<file path="config.mk">
export PLATFORM = asap7
export DESIGN_NAME = regfile_context_engine
export DESIGN_NICKNAME = d
export VERILOG_FILES = /design/src/rtl/regfile_context_engine.sv
export SDC_FILE = /design/constraint.sdc
export NUM_CORES = 1
export LEC_CHECK = 0
export CORE_MARGIN = 2
export CORE_UTILIZATION = 57
export CORNER = TC
export DETAILED_ROUTE_END_ITERATION = 7
export DONT_BUFFER_PORTS = 1
export HOLD_SLACK_MARGIN = 6.0
export PLACE_DENSITY = 0.84
export SYNTH_ARGS = -nofsm -noshare
export SYNTH_HDL_FRONTEND = slang
export SYNTH_SLANG_ARGS = --single-unit
export TNS_END_PERCENT = 1
</file>
<file path="constraint.sdc">
# times in ps, capacitances in fF
create_clock -name clock -period 210 [get_ports clock]
set_input_delay 10.5 -clock clock [delete_from_list [all_inputs] [get_ports clock]]
set_output_delay 10.5 -clock clock [all_outputs]
set_load 0.5 [all_outputs]
</file>
<file path="src/rtl/regfile_context_engine.sv">
// regfile_context_engine: drives the register file's read port A and write port.
// SAVE streams registers FIRST_REG..NUM_REGS-1 out over a valid/ready channel.
// RESTORE writes an incoming valid/ready stream back in ascending order.
module regfile_context_engine #(
  parameter int NUM_REGS   = 32,
  parameter int DATA_WIDTH = 32,
  parameter int ADDR_WIDTH = 5,
  parameter int FIRST_REG  = 1
) (
  input  logic                  clock,
  input  logic                  ctrl_reset,
  input  logic                  start_save,
  input  logic                  start_restore,
  input  logic                  abort,
  output logic                  busy,
  output logic                  done,
  output logic [ADDR_WIDTH-1:0] ctrl_readRegA,
  input  logic [DATA_WIDTH-1:0] data_readRegA,
  output logic                  ctrl_writeEnable,
  output logic [ADDR_WIDTH-1:0] ctrl_writeReg,
  output logic [DATA_WIDTH-1:0] data_writeReg,
  output logic                  save_valid,
  output logic [DATA_WIDTH-1:0] save_data,
  output logic [ADDR_WIDTH-1:0] save_addr,
  input  logic                  save_ready,
  input  logic                  restore_valid,
  input  logic [DATA_WIDTH-1:0] restore_data,
  output logic                  restore_ready
);

  typedef enum logic [2:0] {
    IDLE,
    SAVE_RD,
    SAVE_OUT,
    RESTORE,
    DONE
  } state_t;

  localparam logic [ADDR_WIDTH-1:0] FIRST_IDX = ADDR_WIDTH'(FIRST_REG);
  localparam logic [ADDR_WIDTH-1:0] LAST_IDX  = ADDR_WIDTH'(NUM_REGS - 1);

  state_t                  state;
  state_t                  next_state;
  logic [ADDR_WIDTH-1:0]   ptr;
  logic [DATA_WIDTH-1:0]   save_data_q;
  logic [ADDR_WIDTH-1:0]   save_addr_q;
  logic                    at_last;
  logic                    save_fire;
  logic                    restore_fire;

  assign at_last      = (ptr == LAST_IDX);
  assign save_fire    = (state == SAVE_OUT) && save_ready && !abort;
  // abort suppresses the write even if the producer completes a handshake
  assign restore_fire = (state == RESTORE) && restore_valid && !abort;

  // State register
  always_ff @(posedge clock or posedge ctrl_reset) begin
    if (ctrl_reset) begin
      state <= IDLE;
    end else begin
      state <= next_state;
    end
  end

  // Next-state selection; save wins when both starts arrive together
  always_comb begin
    next_state = state;
    case (state)
      IDLE: begin
        if (start_save) begin
          next_state = SAVE_RD;
        end else if (start_restore) begin
          next_state = RESTORE;
        end
      end
      SAVE_RD: begin
        next_state = abort ? IDLE : SAVE_OUT;
      end
      SAVE_OUT: begin
        if (abort) begin
          next_state = IDLE;
        end else if (save_ready) begin
          next_state = at_last ? DONE : SAVE_RD;
        end
      end
      RESTORE: begin
        if (abort) begin
          next_state = IDLE;
        end else if (restore_valid && at_last) begin
          next_state = DONE;
        end
      end
      DONE: begin
        next_state = IDLE;
      end
      default: begin
        next_state = IDLE;
      end
    endcase
  end

  // Register pointer: reloads on start, advances after each accepted beat, stops at the last register
  always_ff @(posedge clock or posedge ctrl_reset) begin
    if (ctrl_reset) begin
      ptr <= FIRST_IDX;
    end else begin
      case (state)
        IDLE: begin
          if (start_save || start_restore) begin
            ptr <= FIRST_IDX;
          end
        end
        SAVE_OUT: begin
          if (save_fire && !at_last) begin
            ptr <= ptr + 1'b1;
          end
        end
        RESTORE: begin
          if (restore_fire && !at_last) begin
            ptr <= ptr + 1'b1;
          end
        end
        default: begin
        end
      endcase
    end
  end

  // Capture the read-port value so the save beat stays stable while stalled
  always_ff @(posedge clock or posedge ctrl_reset) begin
    if (ctrl_reset) begin
      save_data_q <= '0;
      save_addr_q <= '0;
    end else if (state == SAVE_RD) begin
      save_data_q <= data_readRegA;
      save_addr_q <= ptr;
    end
  end

  // Outputs decoded from state; ports are released (driven to zero) when not in use
  always_comb begin
    busy             = (state == SAVE_RD) || (state == SAVE_OUT) || (state == RESTORE);
    done             = (state == DONE);
    ctrl_readRegA    = (state == SAVE_RD) ? ptr : '0;
    save_valid       = (state == SAVE_OUT);
    save_data        = save_data_q;
    save_addr        = save_addr_q;
    restore_ready    = (state == RESTORE);
    ctrl_writeEnable = restore_fire;
    ctrl_writeReg    = restore_fire ? ptr : '0;
    data_writeReg    = restore_fire ? restore_data : '0;
  end

endmodule
</file>
Word level (Yosys, flattened, before mapping)
Index checks and enable logic that the tools add are counted.
{"block": "classes", "n_addsub": 1, "eq_ne": 11, "n_mux": 16, "n_reduce_logical": 16}
{"op": "$mux W32", "n": 1}
{"op": "$mux W5", "n": 5}
{"op": "$mux W3", "n": 7}
{"op": "$pmux W5 S3", "n": 1}
{"op": "$pmux W3 S4", "n": 1}
{"op": "$logic_and A1 B1 Y1", "n": 7}
{"op": "$eq A3 B2 Y1 const B", "n": 2}
{"op": "$ne A3 B2 Y1 const B", "n": 2}
{"op": "$add A5 B1 Y5 const B", "n": 1}
{"op": "$eq A5 B5 Y1 const B", "n": 1}
{"op": "$ne A2 B1 Y1 const B", "n": 2}
{"op": "$reduce_and A4 Y1", "n": 1}
{"op": "$eq A3 B1 Y1 const B", "n": 1}
{"op": "$eq A3 B3 Y1 const B", "n": 1}
{"op": "$logic_not A3 Y1", "n": 1}
{"op": "$logic_or A1 B1 Y1", "n": 3}
{"op": "$ne A3 B3 Y1 const B", "n": 1}
{"op": "$reduce_and A3 Y1", "n": 1}
{"op": "$reduce_bool A3 Y1", "n": 1}
{"op": "$logic_not A1 Y1", "n": 2}
{"op": "$mux W2", "n": 1}
{"op": "$ne A2 B2 Y1 const B", "n": 1}
{"block": "totals", "register_bits": 45, "in_bits": 71, "out_inout_bits": 84, "word_cells": 48}

Longest topological paths before layout
Gate-level depths: netlist of the first run.
{"block": "logic_depth", "ltp_word": 6, "mapped_depth": 6, "mapped_depth_nobuf": 5}

Worst setup path after synthesis of the first run
No wires, ideal clock.
{"block": "synth_path", "path_kind": "register to register", "startpoint": "reg ptr[3]", "endpoint": "reg state[2]", "setup_ps": 22.0, "arrival_ps": 218.8, "required_time_ps": 188.0, "path_slack_ps": -30.8, "path_stages_with_launch": 5, "path_buffers": 0, "cell_sequence": "DFFASRHQNx1 -> OR5x1 -> INVx1 -> AO21x1 -> AND5x2"}
{"block": "synth_between", "elab_chain_cells": 5}
{"item": "start: declaration", "line": "44", "rtl": "logic [ADDR_WIDTH-1:0] ptr;"}
{"item": "start signal: assignment", "line": "115", "rtl": "ptr <= ptr + 1'b1;"}
{"item": "start signal: assignment", "line": "120", "rtl": "ptr <= ptr + 1'b1;"}
{"item": "$eq A5 B5 Y1 (*)", "line": "51", "rtl": "assign at_last = (ptr == LAST_IDX);"}
{"item": "$mux W3", "line": "83", "rtl": "next_state = at_last ? DONE : SAVE_RD;"}
{"item": "$mux W3", "line": "82", "rtl": "end else if (save_ready) begin"}
{"item": "$mux W3", "line": "80", "rtl": "if (abort) begin"}
{"item": "$pmux W3 S4", "line": "68", "rtl": "case (state)"}
{"item": "end signal: assignment", "line": "61", "rtl": "state <= next_state;"}
{"item": "end: declaration", "line": "42", "rtl": "state_t state;"}
Every way passes the cells marked *; elsewhere a longest branch is shown, timed or not. The select of a mux whose other input is x is not followed.
A chain may end at the register's enable or synchronous reset.

Worst setup path after layout of the first run
{"block": "layout_path", "startpoint": "reg state[1]", "endpoint": "out data_writeReg[14]"}
{"block": "layout_between", "elab_chain_cells": 4}
{"item": "$eq A3 B2 Y1", "line": "54", "rtl": "assign restore_fire = (state == RESTORE) && restore_valid && !abort;"}
{"item": "$logic_and A1 B1 Y1 (2 in series)", "line": "54"}
{"item": "$mux W32", "line": "151", "rtl": "data_writeReg = restore_fire ? restore_data : '0;"}
{"item": "end: declaration", "line": "21", "rtl": "output logic [DATA_WIDTH-1:0] data_writeReg,"}
Every way passes these cells.

==> insert_results.sql, run 1 <==
INSERT INTO impl_metrics (metric_group, metric, value, unit) VALUES
('detailed_routing', 'via_density_per_instance', '6.49', ''),
('timing', 'max_clock_freq', '3720', 'MHz'),
('floorplan', 'initial_core_util', '0.592', ''),
('place', 'detailedPlace.worstSlack', '-23.3', 'ps'),
('power_and_ir_drop', 'pwr_density_cell', '27300', 'nW/µm²'),
('finish', 'layout.nets', '547', ''),
('finish', 'most-common-layout-cells', 'BUFx2_ASAP7_75t_R (150), INVx1_ASAP7_75t_R (45), DFFASRHQNx1_ASAP7_75t_R (45), TIEHIx1_ASAP7_75t_R (45), OA21x2_ASAP7_75t_R (43)', ''),
('clock_tree', 'cts_inserted_buffers', '5', ''),
('global_routing', 'maximum_number_of_pins_on_one_net_before_global_route_repair', '54', ''),
('clock_tree', 'cts.clk_slew.worst_paths', '43', 'ps'),
('power_and_ir_drop', 'total_power', '1.46', 'mW'),
('setup_path', 'path_max_fanout', '9', ''),
('setup_path', 'crit_path_start_kind', 'flip-flop', ''),
('floorplan', 'coreArea', '62.2', 'µm²'),
('setup_path', 'critical_path_arrival', '258', 'ps'),
('clock_tree', 'worst_skew_pair.late_latency', '54', 'ps'),
('floorplan', 'floorplan.io_pins', '155', ''),
('logic_synthesis', 'count_of_yosys_warnings_during_synthesis', '1', ''),
('timing', 'worst_slack', '-58.8', 'ps'),
('setup_path', 'crit_path_top_delay_cell', 'DFFASRHQNx1_ASAP7_75t_R', ''),
('finish', 'antenna_cells_inserted', '0', ''),
('setup_path', 'critical_path_class', 'reg -> out', ''),
('outcome', 'failed_checks', 'negative setup slack', ''),
('logic_synthesis', 'postSynthRegisterBits', '45', ''),
('detailed_routing', 'drcViolationCount', '0', ''),
('timing', 'worst-slew-pin-transition', '71.0', 'ps'),
('floorplan', 'die_area', '145', 'µm²'),
('detailed_routing', 'route.detailed.wl_per_inst', '2.33', 'µm'),
('timing', 'final_max_slew_viol_count', '0', ''),
('setup_path', 'timing.critical_path.to_type', 'primary output', ''),
('clock_tree', 'ctsRootBufferMaster', 'BUFx2_ASAP7_75t_R', ''),
('setup_path', 'cp.buffers_inverters', '2', ''),
('timing', 'layout_worst_path_cycle_share', '1.28', ''),
('clock_tree', 'cts-htree-levels', '2', ''),
('finish', 'syn_to_final_growth', '45.4', '%'),
('power_and_ir_drop', 'p_leak', '41.3', 'nW'),
('setup_path', 'sequence_of_cells_on_the_critical_path', 'INVx4 -> AND2x4 -> AND3x4 -> BUFx6f -> AND3x2', ''),
('outcome', 'outcome', 'complete, but fails checks', ''),
('power_and_ir_drop', 'peakVddDrop', '9.60', 'mV'),
('detailed_routing', 'routedLengthm2', '324', 'µm'),
('finish', 'layout_commonest_cell', 'BUFx2_ASAP7_75t_R', ''),
('finish', 'final_core_util', '0.861', ''),
('timing', 'finalSetupViolations', '88', ''),
('timing', 'rsz0062_at_grt', 'yes', ''),
('finish', 'layout-drive-gt1-share', '0.535', ''),
('setup_path', 'crit_required', '200', 'ps'),
('timing', 'period_needed', '269', 'ps'),
('setup_path', 'r2r_cells', '6', ''),
('place', 'port_buffers', '0', ''),
('global_routing', 'grt.total_usage', '0.0895', ''),
('timing', 'worst_clock_skew', '4.35', 'ps'),
('timing', 'relSlewSlack', '0.778', ''),
('timing', 'hold_viol', '0', ''),
('detailed_routing', 'drtPass1Iterations', '3', ''),
('floorplan', 'core.rowCount', '29', ''),
('detailed_routing', 'routed-wl-m4', '171', 'µm'),
('logic_synthesis', 'yosys.cell_types.count', '28', ''),
('logic_synthesis', 'syn_area', '36.8', 'µm²'),
('setup_path', 'regToRegStartpoint', 'state[1]', ''),
('clock_tree', 'numClockSinks', '45', ''),
('setup_path', 'cp.depth', '5', ''),
('flow_run', 'number_of_max_cap_violations', '0', ''),
('worst_hold_path', 'timing.hold.worst.class', 'in -> async', ''),
('timing', 'timing.setup.tns', '-3679', 'ps'),
('detailed_routing', 'dr_wl_m3', '620', 'µm'),
('finish', 'num-fill-cells', '220', ''),
('logic_synthesis', 'ys_seq_area_frac', '0.464', ''),
('detailed_routing', 'ant_nets', '0', ''),
('detailed_routing', 'drt-total-wl', '1250', 'µm'),
('global_routing', 'grt_pass1_wl', '1650', 'µm'),
('setup_path', 'cp_top_family', 'simple AND/OR/NAND/NOR gates', '');
==> logic make-up (layout without fill, tap and decap cells) <==
kind of cell	after synthesis	in the layout	synth area share
AND/OR/NAND/NOR	108	108	0.277
buffers and inverters	67	227	0.109
AO/OA/AOI/OAI	52	52	0.149
flip-flops	45	45	0.464
other	1	45	0.00119
==> final timing paths <==
kind | endpoint | slack, ps
hold / removal | save_data[1] | 7
hold reg to reg | save_addr[3] | 68
setup / recovery | data_writeReg[14] | -59
setup reg to reg | state[2] | -39
max in group asynchronous | ptr[0] | 141
min in group clock | ptr[4] | 10
==> sequential cells by signal, summed over array words and instances, names as in the netlist <==
signal / cells
ptr: 5
save_addr: 5
save_data: 32
state: 3
==> per-layer routing <==
metal  vias up  part of all wire  GRT usage
M1        1231                 -          -
M2        1779              0.26      0.167
M3         354              0.50      0.172
M4         108              0.14     0.0364
M5           0              0.10     0.0668
M6           0                 0          0
M7           -                 0          0
==> worst reg2reg max path, stage by stage (launching register included) <==
cell	delay (ps)
DFFASRHQNx1_ASAP7_75t_R	78
BUFx3_ASAP7_75t_R	29
BUFx6f_ASAP7_75t_R	18
NAND3x1_ASAP7_75t_R	17
OR2x2_ASAP7_75t_R	25
OA21x2_ASAP7_75t_R	28
AND5x2_ASAP7_75t_R	40
==> cell type report <==
class / count / area (µm²) / area share
flip-flops and latches: 45 / 17.1 / 0.319
multi-input cells: 160 / 15.8 / 0.295
repair buffers: 170 / 13.8 / 0.258
inverters: 49 / 2.26 / 0.0422
tie cells: 45 / 1.97 / 0.0368
well taps: 58 / 1.69 / 0.0316
clock buffers: 8 / 0.919 / 0.0172
==> Yosys cell counts, drive strengths merged <==
cell	number	area, µm²
AND5	1	0.292
AO21	3	0.262
DFFASRHQN	45	17.1
OA211	1	0.117
AO221	2	0.321
OA21	43	4.39
OR3	3	0.262
AND3	43	3.99
TIEHI	1	0.0437
OR5	1	0.117
NOR2	8	0.700
OR2	3	0.262
INV	49	2.22
OAI21	1	0.117
AND4	2	0.233
BUF	18	1.79
AND2	4	0.467
OR4	2	0.204
NAND2	40	3.50
NAND3	1	0.160
OAI22	2	0.292
==> stage by stage <==
step                std cells  hold slack (ps)  area [µm²]
floorplan                 317             21.2        39.1
global placement          378             9.27        41.2
detailed placement        378             10.8        41.2
CTS                       492            -28.3        50.1
global route              535             6.20        53.5
finish                    535             7.45        53.5
==> where the power goes <==
| part | internal, mW | switching (mW) | total, mW |
|---|---|---|---|
| sequential | 0.430 | 0.0898 | 0.519 |
| combinational | 0.412 | 0.372 | 0.784 |
| clock | 0.0760 | 0.0802 | 0.156 |
==> timing repair <==
item | CTS | global route
gates cloned | 2 | 0
hold endpoints to repair | 83 | 35
pin swaps | 5 | 10
endpoints found under the setup margin | 91 | 91
setup buffers | 2 | 0
gates resized for setup | 6 | 5
hold buffers | 102 | 43
(Power assumes the default switching activity.)
==> run 2: changes to the inputs <==
Settings changed: SETUP_SLACK_MARGIN set to 50.0.
==> insert_results.sql, run 2 (synthesis gave the netlist of run 1 again) <==
INSERT INTO impl_metrics (metric_group, metric, value, unit) VALUES
('outcome', 'outcome', 'complete, but fails checks', ''),
('outcome', 'failed_checks', 'negative setup slack', ''),
('worst_hold_path', 'timing.hold.worst.class', 'in -> async', ''),
('global_routing', 'grt_pass1_vias', '2972', ''),
('detailed_routing', 'drtPass1Iterations', '3', ''),
('finish', 'largest_reg_flops', '32', ''),
('timing', 'rsz0062_at_grt', 'yes', ''),
('timing', 'relSlewSlack', '0.778', ''),
('detailed_routing', 'drcViolationCount', '0', ''),
('finish', 'post_layout_nonfiller_instances', '535', ''),
('place', 'detailedPlace.worstSlack', '-23.3', 'ps'),
('setup_path', 'setup.worst_path.start', 'state[1]', ''),
('setup_path', 'endpoint_of_the_worst_register_to_register_path', 'state[2]', ''),
('detailed_routing', 'route.detailed.wl_per_inst', '2.33', 'µm'),
('place', 'dpl-instance-area', '41.2', 'µm²'),
('timing', 'worst-slew-pin-transition', '71.0', 'ps'),
('finish', 'layout-drive-gt1-share', '0.535', ''),
('power_and_ir_drop', 'switching_share', '0.371', ''),
('clock_tree', 'bufs_on_longest_clock_path', '2', ''),
('detailed_routing', 'routed-via-count', '3479', ''),
('finish', 'layout_commonest_cell', 'BUFx2_ASAP7_75t_R', ''),
('timing', 'layout_worst_path_cycle_share', '1.28', ''),
('power_and_ir_drop', 'pwr_density_cell', '27300', 'nW/µm²'),
('detailed_routing', 'drt-total-wl', '1250', 'µm'),
('detailed_routing', 'ant_nets', '0', ''),
('timing', 'final_max_slew_viol_count', '0', ''),
('power_and_ir_drop', 'comb_power_share', '0.538', ''),
('global_routing', 'globalRoute.totalOverflow', '0', ''),
('timing', 'hold_viol', '0', ''),
('floorplan', 'dieHeight', '12.0', 'µm'),
('setup_path', 'crit_path_start_kind', 'flip-flop', ''),
('power_and_ir_drop', 'power.share.clock', '0.107', ''),
('global_routing', 'grt.total_usage', '0.0895', ''),
('finish', 'final_core_util', '0.861', ''),
('setup_path', 'crit_required', '200', 'ps'),
('flow_run', 'number_of_max_cap_violations', '0', ''),
('place', 'detailedPlacementHpwl', '739', 'µm'),
('global_routing', 'grt_pass1_wl', '1650', 'µm'),
('floorplan', 'floorplan.io_pins', '155', ''),
('finish', 'layout.nets', '547', ''),
('power_and_ir_drop', 'seqPwrFrac', '0.356', ''),
('detailed_routing', 'detail_route.iter0.violations', '134', ''),
('detailed_routing', 'via_density_per_instance', '6.50', ''),
('setup_path', 'critical_path.endpoint', 'data_writeReg[14]', ''),
('place', 'numPlacedInstances', '378', ''),
('setup_path', 'timing.critical_path.to_type', 'primary output', ''),
('place', 'global_placement_routability_congestion', '0.549', ''),
('timing', 'finalSetupViolations', '88', ''),
('global_routing', 'maximum_number_of_pins_on_one_net_before_global_route_repair', '54', ''),
('clock_tree', 'cts-htree-levels', '2', ''),
('floorplan', 'initial_core_util', '0.592', ''),
('finish', 'antenna_cells_inserted', '0', ''),
('timing', 'worst_clock_skew', '4.44', 'ps'),
('floorplan', 'coreArea', '62.2', 'µm²'),
('clock_tree', 'numClockSinks', '45', ''),
('clock_tree', 'tritoncts_clock_tree', 'done', ''),
('clock_tree', 'ctsRootBufferMaster', 'BUFx2_ASAP7_75t_R', ''),
('setup_path', 'r2r_cells', '6', ''),
('clock_tree', 'worst_skew_pair.late_latency', '54', 'ps'),
('clock_tree', 'cts_inserted_buffers', '5', ''),
('timing', 'max_clock_freq', '3720', 'MHz'),
('power_and_ir_drop', 'switchingPower', '0.542', 'mW'),
('setup_path', 'regToRegStartpoint', 'state[1]', ''),
('finish', 'syn_to_final_growth', '45.4', '%'),
('place', 'port_buffers', '0', ''),
('power_and_ir_drop', 'p_leak', '41.3', 'nW'),
('setup_path', 'path_max_fanout', '9', ''),
('floorplan', 'die_area', '145', 'µm²'),
('power_and_ir_drop', 'peakVddDrop', '9.84', 'mV'),
('floorplan', 'die_w', '12.0', 'µm'),
('finish', 'most-common-layout-cells', 'BUFx2_ASAP7_75t_R (150), INVx1_ASAP7_75t_R (45), DFFASRHQNx1_ASAP7_75t_R (45), TIEHIx1_ASAP7_75t_R (45), OA21x2_ASAP7_75t_R (43)', ''),
('power_and_ir_drop', 'internal_power', '0.918', 'mW'),
('timing', 'worst_slack', '-58.6', 'ps'),
('finish', 'final_area', '53.5', 'µm²'),
('setup_path', 'regToRegSetupSlack', '-39', 'ps'),
('clock_tree', 'cts.clk_slew.worst_paths', '42', 'ps'),
('setup_path', 'critical_path_class', 'reg -> out', ''),
('setup_path', 'critical_path_arrival', '258', 'ps'),
('floorplan', 'core.rowCount', '29', ''),
('timing', 'period_needed', '269', 'ps');
==> run 2: metal layers <==
metal  GRT usage  vias to the layer above  wire (µm)
M2         0.167                     1778        323
M6             0                        0          0
M4        0.0364                      108        170
M3         0.172                      362        620
M5        0.0668                        0        132
M1             -                     1231          -
M7             0                        -          0
==> run 2: worst min-delay path by stage <==
stage,start,end,cells after the start
finish,ctrl_reset,save_data[1],5
global route,save_ready,ptr[4],4
CTS,data_readRegA[13],save_data[13],2
detailed placement,ctrl_reset,save_data[10],1
global placement,ctrl_reset,save_data[10],1
floorplan,data_readRegA[0],save_data[0],1
==> run 2: final cells by class <==
| class | count | area [µm²] |
|---|---|---|
| fill | 218 | 8.63 |
| tap | 58 | 1.69 |
| sequential | 45 | 17.1 |
| clock buffer | 8 | 0.919 |
| tie | 45 | 1.97 |
| inverter | 49 | 2.27 |
| timing repair buffer | 170 | 13.8 |
| multi-input combinational | 160 | 15.8 |
==> run 2: power by group through the flow <==
stage,logic [mW],clock network [mW],registers [mW]
5_1_grt,0.819,0.163,0.525
6_report,0.785,0.156,0.519
4_1_cts,0.745,0.155,0.513
3_5_place_dp,0.689,0,0.524
3_3_place_gp,0.681,0,0.522
2_1_floorplan,0.600,0,0.525
==> run 2: metrics by stage <==
stage               power [mW]  hold WS (ps)  TNS [ps]
floorplan                 1.12          21.2     -1456
global placement          1.20          9.27      -718
detailed placement        1.21          10.8      -846
CTS                       1.41         -28.3     -3623
global route              1.51          6.29     -4409
finish                    1.46          7.90     -3662
==> run 2: critical path, cell delays in order (launching register included) <==
cell and delay (ps):
DFFASRHQNx1_ASAP7_75t_R 78, INVx4_ASAP7_75t_R 14, AND2x4_ASAP7_75t_R 22, AND3x4_ASAP7_75t_R 35
BUFx6f_ASAP7_75t_R 23, AND3x2_ASAP7_75t_R 29
==> run 2: repair_timing <==
item,4_1_cts,5_1_grt
hold endpoints to repair,83,35
hold buffers,102,43
pin swaps,5,11
setup endpoints to repair,92,112
resized for setup,6,6
cloned,2,0
setup buffers,2,0
